## src/rtl/instr_encoder_loader_if.sv

```systemverilog
// rtl/instr_encoder_loader_if.sv - instruction stream and memory write bus bundle
// master = program source / memory side, slave = encoder-loader.
interface instr_encoder_loader_if #(parameter int AW = 8);
  logic          in_valid;
  logic          in_ready;
  logic [4:0]    in_op;
  logic [4:0]    in_da;
  logic [4:0]    in_aa;
  logic [4:0]    in_ba;
  logic [14:0]   in_imm;
  logic          in_last;
  logic          mem_rdy;
  logic          mem_we;
  logic [AW-1:0] mem_addr;
  logic [31:0]   mem_wdata;

  modport master (
    output in_valid, in_op, in_da, in_aa, in_ba, in_imm, in_last, mem_rdy,
    input  in_ready, mem_we, mem_addr, mem_wdata
  );

  modport slave (
    input  in_valid, in_op, in_da, in_aa, in_ba, in_imm, in_last, mem_rdy,
    output in_ready, mem_we, mem_addr, mem_wdata
  );
endinterface

```

## src/rtl/instr_encoder_loader.sv

```systemverilog
// rtl/instr_encoder_loader.sv - encodes symbolic instructions to IR words and streams them into instruction memory
// Optional illegal-op flagging: ILLEGAL_OP_CHK_EN.
module instr_encoder_loader #(
  parameter int DEPTH = 4,
  parameter int AW    = 8
) (
  input  logic                   clk,
  input  logic                   rst_n,
  input  logic                   start,
  input  logic [AW-1:0]          start_addr,
  instr_encoder_loader_if.slave  bus,
  output logic                   busy,
  output logic                   done,
  output logic                   wrapped,
  output logic                   err
);
  localparam int PW = $clog2(DEPTH);

  typedef enum logic [1:0] {IDLE, LOAD, DRAIN, FIN} state_t;
  state_t state_q, state_d;

  logic [31:0]   fifo_q [DEPTH];
  logic [PW-1:0] wr_ptr_q, rd_ptr_q;
  logic [PW:0]   count_q;
  logic [AW-1:0] addr_q;
  logic          wrapped_q;

  logic [6:0]    opc;
  logic          imm_fmt;
  logic [31:0]   enc_word;
  logic          fifo_full, fifo_empty, writing, push, pop, begin_session;

  // Unknown op indices fall through to the NOP opcode with fields kept.
  always_comb begin
    opc     = 7'b0000000;
    imm_fmt = 1'b0;
    case (bus.in_op)
      5'd0:  opc = 7'b0000000;
      5'd1:  opc = 7'b0000010;
      5'd2:  opc = 7'b0000101;
      5'd3:  opc = 7'b1100101;
      5'd4:  opc = 7'b0001000;
      5'd5:  opc = 7'b0001010;
      5'd6:  opc = 7'b0001100;
      5'd7:  opc = 7'b0000001;
      5'd8:  opc = 7'b0100001;
      5'd9:  begin opc = 7'b0100010; imm_fmt = 1'b1; end
      5'd10: begin opc = 7'b0100101; imm_fmt = 1'b1; end
      5'd11: opc = 7'b0101110;
      5'd12: begin opc = 7'b0101000; imm_fmt = 1'b1; end
      5'd13: begin opc = 7'b0101010; imm_fmt = 1'b1; end
      5'd14: begin opc = 7'b0101100; imm_fmt = 1'b1; end
      5'd15: begin opc = 7'b1100010; imm_fmt = 1'b1; end
      5'd16: begin opc = 7'b1000101; imm_fmt = 1'b1; end
      5'd17: opc = 7'b1000000;
      5'd18: opc = 7'b0110010;
      5'd19: opc = 7'b0110001;
      5'd20: opc = 7'b1100001;
      5'd21: begin opc = 7'b0100000; imm_fmt = 1'b1; end
      5'd22: begin opc = 7'b1100000; imm_fmt = 1'b1; end
      5'd23: begin opc = 7'b1000100; imm_fmt = 1'b1; end
      5'd24: begin opc = 7'b0000111; imm_fmt = 1'b1; end
      default: opc = 7'b0000000;
    endcase
  end

  assign enc_word = {opc, bus.in_da, bus.in_aa,
                     imm_fmt ? bus.in_imm : {bus.in_ba, 10'b0}};

  assign fifo_full     = (count_q == (PW+1)'(DEPTH));
  assign fifo_empty    = (count_q == '0);
  assign writing       = (state_q == LOAD) || (state_q == DRAIN);
  assign bus.in_ready  = (state_q == LOAD) && !fifo_full;
  assign push          = bus.in_valid && bus.in_ready;
  assign pop           = writing && !fifo_empty && bus.mem_rdy;
  assign begin_session = (state_q == IDLE) && start;
  assign busy          = (state_q != IDLE);
  assign done          = (state_q == FIN);
  assign wrapped       = wrapped_q;

  always_comb begin
    state_d = state_q;
    case (state_q)
      IDLE:  if (start) state_d = LOAD;
      LOAD:  if (push && bus.in_last) state_d = DRAIN;
      // mem_we high means the final pop is still on the bus this cycle.
      DRAIN: if (fifo_empty && !bus.mem_we) state_d = FIN;
      FIN:   state_d = IDLE;
      default: state_d = IDLE;
    endcase
  end

  always_ff @(posedge clk) begin
    if (push) fifo_q[wr_ptr_q] <= enc_word;
  end

  always_ff @(posedge clk) begin
    if (!rst_n) begin
      state_q       <= IDLE;
      wr_ptr_q      <= '0;
      rd_ptr_q      <= '0;
      count_q       <= '0;
      addr_q        <= '0;
      wrapped_q     <= 1'b0;
      bus.mem_we    <= 1'b0;
      bus.mem_addr  <= '0;
      bus.mem_wdata <= '0;
    end else begin
      state_q    <= state_d;
      bus.mem_we <= pop;
      if (push) wr_ptr_q <= wr_ptr_q + PW'(1);
      case ({push, pop})
        2'b10:   count_q <= count_q + (PW+1)'(1);
        2'b01:   count_q <= count_q - (PW+1)'(1);
        default: count_q <= count_q;
      endcase
      if (pop) begin
        rd_ptr_q      <= rd_ptr_q + PW'(1);
        bus.mem_addr  <= addr_q;
        bus.mem_wdata <= fifo_q[rd_ptr_q];
        addr_q        <= addr_q + AW'(1);
        if (addr_q == '1) wrapped_q <= 1'b1;
      end
      if (begin_session) begin
        addr_q    <= start_addr;
        wrapped_q <= 1'b0;
      end
    end
  end

`ifdef ILLEGAL_OP_CHK_EN
  logic err_q;

  always_ff @(posedge clk) begin
    if (!rst_n) begin
      err_q <= 1'b0;
    end else if (begin_session) begin
      err_q <= 1'b0;
    end else if (push && (bus.in_op > 5'd24)) begin
      err_q <= 1'b1;
    end
  end

  assign err = err_q;
`else
  assign err = 1'b0;
`endif

endmodule

```

## src/flat_wrapper.sv

```systemverilog
// flat-port wrapper written by rule: the top's interface ports become plain ports
module instr_encoder_loader_flat 
#(
  parameter int DEPTH = 4,
  parameter int AW    = 8
)
  (clk, rst_n, start, start_addr, busy, done, wrapped, err, bus_in_valid, bus_in_op, bus_in_da, bus_in_aa, bus_in_ba, bus_in_imm, bus_in_last, bus_mem_rdy, bus_in_ready, bus_mem_we, bus_mem_addr, bus_mem_wdata);
  instr_encoder_loader_if #(.AW(AW)) bus_i ();
  input  logic clk;
  input  logic rst_n;
  input  logic start;
  input  logic [AW-1:0] start_addr;
  output logic busy;
  output logic done;
  output logic wrapped;
  output logic err;
  input wire logic [$bits(bus_i.in_valid)-1:0] bus_in_valid;
  input wire logic [$bits(bus_i.in_op)-1:0] bus_in_op;
  input wire logic [$bits(bus_i.in_da)-1:0] bus_in_da;
  input wire logic [$bits(bus_i.in_aa)-1:0] bus_in_aa;
  input wire logic [$bits(bus_i.in_ba)-1:0] bus_in_ba;
  input wire logic [$bits(bus_i.in_imm)-1:0] bus_in_imm;
  input wire logic [$bits(bus_i.in_last)-1:0] bus_in_last;
  input wire logic [$bits(bus_i.mem_rdy)-1:0] bus_mem_rdy;
  output wire logic [$bits(bus_i.in_ready)-1:0] bus_in_ready;
  output wire logic [$bits(bus_i.mem_we)-1:0] bus_mem_we;
  output wire logic [$bits(bus_i.mem_addr)-1:0] bus_mem_addr;
  output wire logic [$bits(bus_i.mem_wdata)-1:0] bus_mem_wdata;
  assign bus_i.in_valid = bus_in_valid;
  assign bus_i.in_op = bus_in_op;
  assign bus_i.in_da = bus_in_da;
  assign bus_i.in_aa = bus_in_aa;
  assign bus_i.in_ba = bus_in_ba;
  assign bus_i.in_imm = bus_in_imm;
  assign bus_i.in_last = bus_in_last;
  assign bus_i.mem_rdy = bus_mem_rdy;
  assign bus_in_ready = bus_i.in_ready;
  assign bus_mem_we = bus_i.mem_we;
  assign bus_mem_addr = bus_i.mem_addr;
  assign bus_mem_wdata = bus_i.mem_wdata;
  instr_encoder_loader #(.DEPTH(DEPTH), .AW(AW)) u_core (.clk(clk), .rst_n(rst_n), .start(start), .start_addr(start_addr), .bus(bus_i), .busy(busy), .done(done), .wrapped(wrapped), .err(err));
endmodule
```

## config.mk

```make
export PLATFORM = ihp-sg13g2
export DESIGN_NAME = instr_encoder_loader_flat
export DESIGN_NICKNAME = d
export VERILOG_FILES = /design/src/rtl/instr_encoder_loader_if.sv /design/src/rtl/instr_encoder_loader.sv /design/src/flat_wrapper.sv
export SDC_FILE = /design/constraint.sdc
export NUM_CORES = 1
export LEC_CHECK = 0
export CAP_MARGIN = 20
export CORE_MARGIN = 24
export CORE_UTILIZATION = 25
export DETAILED_ROUTE_END_ITERATION = 10
export DONT_BUFFER_PORTS = 1
export HOLD_SLACK_MARGIN = 0.1
export REMOVE_ABC_BUFFERS = 1
export SLEW_MARGIN = 20
export SYNTH_ARGS = -nofsm -noshare
export SYNTH_HDL_FRONTEND = slang
export SYNTH_SLANG_ARGS = --single-unit
```

## constraint.sdc

```tcl
create_clock -name clk -period 1.97 [get_ports clk]
set_clock_uncertainty 0.2 [all_clocks]
set_input_delay 0.394 -clock clk [delete_from_list [all_inputs] [get_ports clk]]
set_output_delay 0.394 -clock clk [all_outputs]
set_load 0.01 [all_outputs]
```

==> results of run 1 <==
[cells by family (layout without fill, tap and decap cells)]
kind of cell / Yosys count / count (layout) / synth area share
flip-flops: 187 / 187 / 0.579
AND/OR/NAND/NOR: 168 / 168 / 0.0878
multiplexers: 165 / 165 / 0.229
AO/OA/AOI/OAI: 81 / 81 / 0.0487
buffers and inverters: 63 / 172 / 0.0454
XOR/XNOR: 10 / 10 / 0.00917
other: 2 / 188 / 0.000917
[Yosys cell counts, types with 6 or more instances]
master / number / area share
dfrbpq_1: 187 / 0.58
buf_8: 12 / 0.018
inv_1: 11 / 0.0038
mux4_1: 32 / 0.077
a22oi_1: 6 / 0.0041
buf_1: 20 / 0.0092
nand2_1: 90 / 0.041
nor3_1: 14 / 0.0080
o21ai_1: 10 / 0.0057
and2_1: 13 / 0.0074
mux2_1: 133 / 0.15
a21oi_1: 59 / 0.034
buf_2: 11 / 0.0063
xnor2_1: 7 / 0.0064
buf_4: 9 / 0.0083
nand3_1: 8 / 0.0046
nor2_1: 16 / 0.0073
[worst register-to-register path, stage by stage, from the launching register on]
cell	delay, ns
dfrbpq_1	0.22
buf_1	0.12
nor2_1	0.13
nand2_1	0.11
o21ai_1	0.09
dlygate4sd3_1	0.39
nor3_1	0.04
dlygate4sd3_1	0.38
[metrics by stage]
step | std cells | cell area (sq um) | util | power (uW)
2_1_floorplan | 810 | 16500 | - | 6460
3_3_place_gp | 878 | 17100 | 0.277 | 6610
3_5_place_dp | 878 | 17100 | 0.277 | 6630
4_1_cts | 971 | 19300 | 0.312 | 10300
5_1_grt | 971 | 19300 | 0.313 | 10600
6_report | 971 | 19300 | 0.313 | 10300
[per-layer routing]
| layer | vias up | wire length, um | track usage | share of wire |
|---|---|---|---|---|
| Metal5 | - | 0 | 0 | 0 |
| Metal4 | 0 | 122 | 0 | 0.0041 |
| Metal3 | 33 | 14400 | 0.0788 | 0.48 |
| Metal2 | 2444 | 15400 | 0.102 | 0.51 |
| Metal1 | 2973 | - | - | - |
[cell type report]
cell class | count | area share
Timing Repair Buffer | 107 | 0.0650
Clock buffer | 49 | 0.0779
Clock inverter | 5 | 0.00141
Tie cell | 188 | 0.0706
Sequential cell | 187 | 0.474
Multi-Input combinational cell | 424 | 0.308
Inverter | 11 | 0.00310
[how the worst min path moves through the flow]
| stage | end | slack (ns) | cells after the start |
|---|---|---|---|
| final | u_core.bus.mem_addr[3] | 0.11 | 2 |
| after global routing | u_core.fifo_q[3][14] | 0.10 | 2 |
| after CTS | u_core.fifo_q[2][14] | 0.10 | 2 |
| after detailed placement | u_core.bus.mem_addr[3] | 0.10 | 2 |
| after global placement | u_core.bus.mem_addr[3] | 0.10 | 2 |
| after floorplan | u_core.bus.mem_addr[3] | 0.08 | 2 |
[flip-flops by register name, summed over array words and instances, names as in the netlist]
name,count
u_core.fifo_q,128
u_core.count_q,3
u_core.rd_ptr_q,2
u_core.bus.mem_addr,8
u_core.state_q,2
u_core.bus.mem_wdata,32
u_core.bus.mem_we,1
u_core.wrapped,1
u_core.addr_q,8
u_core.wr_ptr_q,2
[power by group through the flow]
stage	combinational, uW	clock [uW]	sequential (uW)
2_1_floorplan	584	0	5870
3_3_place_gp	691	0	5920
3_5_place_dp	703	0	5930
4_1_cts	770	3680	5880
5_1_grt	844	3850	5910
6_report	766	3630	5880
[repair_timing]
item                                    CTS  global route
resized for setup                         0             1
hold endpoints to repair                114             0
endpoints found under the setup margin    0             1
hold buffers                             39             0
setup buffers                             0             0
==> results by group, run 1 <==
Global route
  • Initial antenna violation count: 0
  • Vias in the first global route: 5968
  • Global route overflow: 0
  • Total track usage: 0.0447
  • Global-route wire length before repair: 45.1 mm
  • Largest net degree at the start of global routing: 17

Yosys
  • Synth warnings: 1
  • Synth Cell Area: 15800 sq um
  • Ys flop type: dfrbpq_1
  • Synth cell types: 34
  • Syn_area_per_cell: 23.4 sq um
  • Register bit total from synthesis: 187
  • Register area share after synthesis: 0.579
  • Cells after Synth: 676

Route
  • WL final: 29.9 mm
  • Drt via density: 5.61
  • Iter 0 DRT Violations: 180
  • ANT nets after route: 0
  • Drc violations: 0
  • Routed wire per std cell: 30.8 um
  • Router iterations before antenna repair: 4
  • Vias: 5450

Cells and area
  • Area delta synth->final: 22.0%
  • Area of the multi-input gates: 5950 sq um
  • Seq. cell area: 9160 sq um
  • Commonest non-fill, non-tap cells in the layout: dfrbpq_1 (187), tiehi (187), mux2_1 (133)
  • ANT cells: 0
  • # nets final: 1017
  • Fillers: 3944
  • Share of layout cells above drive strength 1: 0.0814

Floorplanning
  • Row cnt: 65
  • Die height: 300 um
  • Die ar.: 89800 sq um
  • Die Wd: 300 um
  • Total core area: 61800 sq um
  • I/O Pins: 95
  • Initial Util: 0.256
  • # Taps: 0

Setup path
  • CP top delay family: buffers and inverters
  • Critical path launch point: u_core.state_q[1]
  • WP data required: 2.03 ns
  • Worst setup path end: u_core.addr_q[1]
  • CP Cell Sequence: buf_1, nor2_1, nand2_1, o21ai_1, dlygate4sd3_1, nor3_1, dlygate4sd3_1
  • Critical Path Fanout Max: 6
  • CP max-delay cell: dlygate4sd3_1
  • Crit path capture type: flop
  • Critical R2R Launch: u_core.state_q[1]
  • CP peak stage delay: 0.39 ns
  • Reg2reg path depth: 7
  • Worst path depth: 7
  • Crit path DAT: 1.85 ns
  • Most Frequent Cell on Critical Path: dlygate4sd3_1
  • CP bufs+invs: 3
  • Crit path launch type: flop
  • End of the worst register-to-register path: u_core.addr_q[1]
  • R2R Setup Slk: 0.17 ns
  • Kind of critical path: reg2reg

Clocking
  • Inserted Clock Buffers: 49
  • Clock slew at reported path FFs: 0.03 ns
  • H-tree Lvls: 5
  • Skew-Pair Late Insertion Delay: 0.38 ns
  • Root buffer cell: buf_8
  • TritonCTS clock tree: done
  • CTS Buffer Depth: 3
  • Clock sinks: 187

Timing
  • Final min period: 1.80 ns
  • RSZ-0062 raised after global routing: no
  • Slew Limit Fails: 0
  • Final worst-path cycle share: 0.912
  • Hold Violations, Final: 0
  • Hold Worst Slack: 0.114 ns
  • Max_slew headroom: 0.873
  • Final setup TNS: 0 ns
  • Endpoints failing setup: 0
  • Worst Max-Slew Pin Slew: 0.318 ns
  • Final WS setup: 0.174 ns
  • FMAX: 557 MHz
  • Max-fanout violation count: 1

Status
  • Failing checks: max-fanout violations
  • Status: finished, violations left

Pwr
  • Lkg Pwr: 2.77 uW
  • Peak VDD IR: 4020 uV
  • Sw Pwr: 1650 uW
  • Internal Power: 8620 uW
  • Switching share of total power: 0.161
  • Comb power frac: 0.075
  • Sequential Power Share: 0.572
  • PwrDens: 532 nW/um^2
  • Clk pwr share: 0.353

Place
  • Place WS: 0.0612 ns
  • Port bufs: 0
  • Hpwl dp: 22.4 mm
  • Placer Congestion: 0.516

Flow run
  • Max_cap viols: 0

Worst hold path
  • Worst hold path type: reg2reg
  • Hold path start: u_core.addr_q[3]
Note: power is estimated with default switching activity, not from simulation.
==> run 2, diff against run 1 <==
Settings changed: CAP_MARGIN 20 to unset, SETUP_SLACK_MARGIN set to 0.5.
==> run 2 against run 1 <==
  * The flow still finishes with violations (max-fanout violations)
  * Non-clock buffer count is 33 higher
  * Via count is 2.3% higher
  * Global-route usage hardly changed
  * Design area is 4.1% higher
  * Final cell count is 3.4% higher
  * Hold slack better by 0.00090 ns
  * Sequential power hardly changed
  * Clock-buffer cell count stayed put
  * Die area stayed put
  * Register-to-register slack better by 0.34 ns
  * Utilization is 1.3 points higher
  * Critical endpoint is now u_core.count_q[2]
==> results by group, run 2 (synthesized netlist as in run 1, its figures left out) <==
Pwr
  • Switching share of total power: 0.162
  • Clk pwr share: 0.351
  • Sw Pwr: 1670 uW
  • Lkg Pwr: 2.74 uW
  • Internal Power: 8670 uW
  • Pwr Total: 10300 uW
  • Sequential Power Share: 0.568
  • Comb power frac: 0.081
  • PwrDens: 515 nW/um^2
  • Peak VDD IR: 12000 uV

Status
  • Status: finished, violations left
  • Failing checks: max-fanout violations

Clocking
  • Clock sinks: 187
  • TritonCTS clock tree: done
  • Skew-Pair Late Insertion Delay: 0.38 ns
  • Clock slew at reported path FFs: 0.03 ns
  • Root buffer cell: buf_8
  • Inserted Clock Buffers: 49
  • H-tree Lvls: 5
  • CTS Buffer Depth: 3

Setup path
  • Worst path depth: 12
  • Crit path DAT: 1.51 ns
  • CP top delay family: buffers and inverters
  • WP data required: 2.02 ns
  • CP bufs+invs: 8
  • CP peak stage delay: 0.20 ns
  • Most Frequent Cell on Critical Path: buf_1
  • CP Cell Sequence: nor2_2, buf_1, buf_1, buf_1, buf_1, buf_1, buf_1, buf_1, buf_1, nand4_1, a21o_1, a21oi_1
  • Critical Path Fanout Max: 3
  • CP max-delay cell: dfrbpq_2
  • Crit path launch type: flop
  • Reg2reg path depth: 12
  • Crit path capture type: flop
  • Kind of critical path: reg2reg

Route
  • WL final: 30.7 mm
  • Iter 0 DRT Violations: 191
  • Router iterations before antenna repair: 4
  • ANT nets after route: 0
  • Metal4 routed WL: 132 um
  • Metal3 routed WL: 14.5 mm
  • Routed wire per std cell: 30.6 um
  • Metal2 WL: 16.0 mm
  • Drt via density: 5.55
  • Drc violations: 0
  • Vias: 5573

Floorplanning
  • Row cnt: 65
  • I/O Pins: 95
  • Die height: 300 um
  • Total core area: 61800 sq um
  • Initial Util: 0.256
  • Die Wd: 300 um
  • Die ar.: 89800 sq um
  • # Taps: 0

Cells and area
  • Fillers: 3908
  • Regs by FF count: u_core.fifo_q: 128 flops, u_core.bus.mem_wdata: 32 flops
  • ANT cells: 0
  • Top reg by flops: u_core.fifo_q
  • Area delta synth->final: 27.0%
  • Commonest non-fill, non-tap cells in the layout: tiehi (187), dfrbpq_1 (181), mux2_1 (133)
  • Fin area: 20100 sq um
  • Max reg flops: 128
  • # nets final: 1050
  • Commonest non-fill, non-tap cell in the layout: tiehi
  • Share of layout cells above drive strength 1: 0.128

Global route
  • Top Usage Layer GRT: Metal2
  • Global-route wire length before repair: 45.7 mm
  • Largest net degree at the start of global routing: 17
  • Initial antenna violation count: 0
  • GRT Metal4 Usage: 0
  • GR Layer Usage Metal2: 0.104
  • Vias in the first global route: 6059
  • Total track usage: 0.0452
  • Metal3 Track Usage GR: 0.0793
  • Global route overflow: 0

Timing
  • FMAX: 685 MHz
  • Hold Worst Slack: 0.115 ns
  • Slew Limit Fails: 0
  • Endpoints failing setup: 0
  • Final worst-path cycle share: 0.741
  • Worst Max-Slew Pin Slew: 0.271 ns
  • Max_slew headroom: 0.892
  • RSZ-0062 raised after global routing: yes
  • Hold Violations, Final: 0
  • Max-fanout violation count: 1
  • Final min period: 1.46 ns

Place
  • Area after DPL: 17100 sq um
  • Port bufs: 0
  • Hpwl dp: 22.4 mm
  • Placer Congestion: 0.516

Worst hold path
  • Worst hold path type: reg2reg
  • WHS Path Cells: 1

Flow run
  • Max_cap viols: 0
[run 2: what timing repair did]
item | 4_1_cts | 5_1_grt
endpoints found under the setup margin | 160 | 148
resized for setup | 35 | 56
hold buffers | 38 | 0
pin swaps | 6 | 8
hold endpoints to repair | 116 | 0
setup buffers | 19 | 15
[run 2: metrics by stage]
step	cells	TNS (ns)	utilization	worst slack, ns
after floorplan	810	-31.38	-	-0.480
after global placement	878	0	0.277	0.147
after detailed placement	878	0	0.277	0.0612
after CTS	989	0	0.317	0.499
after global routing	1004	0	0.325	0.426
final	1004	0	0.325	0.511
[run 2: path summary, 6_finish.rpt]
| check | start | to | slack [ns] |
|---|---|---|---|
| setup reg to reg | u_core.count_q[0] | u_core.count_q[2] | 0.51 |
| hold / removal | u_core.fifo_q[0][9] | u_core.fifo_q[0][9] | 0.11 |
| setup / recovery | u_core.count_q[0] | u_core.count_q[2] | 0.51 |
| hold reg to reg | u_core.fifo_q[0][9] | u_core.fifo_q[0][9] | 0.11 |
[run 2: metal layers]
| metal | part of all wire | vias to the layer above |
|---|---|---|
| Metal3 | 0.47 | 39 |
| Metal2 | 0.52 | 2495 |
| Metal5 | 0 | - |
| Metal4 | 0.0043 | 0 |
| Metal1 | - | 3039 |
[run 2: power groups by stage]
stage / logic [uW] / registers [uW] / clock network (uW)
after floorplan: 584 / 5870 / 0
after global placement: 691 / 5920 / 0
after detailed placement: 703 / 5930 / 0
after CTS: 798 / 5880 / 3680
after global routing: 921 / 5910 / 3850
final: 841 / 5880 / 3630
[run 2: worst reg2reg max path: cells and delay by family, from the launching register on]
family,cells,stage delay [ns]
compound gates,2,0.21
buf+inv,8,0.52
flops,1,0.20
simple gates,2,0.22
[run 2: cell type report]
cell class	count	area [sq um]	share of cell area
clock buffers	49	1500	0.0748
flip-flops and latches	187	9170	0.456
tie cells	188	1360	0.0678
inverters	11	63.5	0.00316
clock inverters	5	27.2	0.00135
repair buffers	140	1990	0.0992
multi-input cells	424	5990	0.298
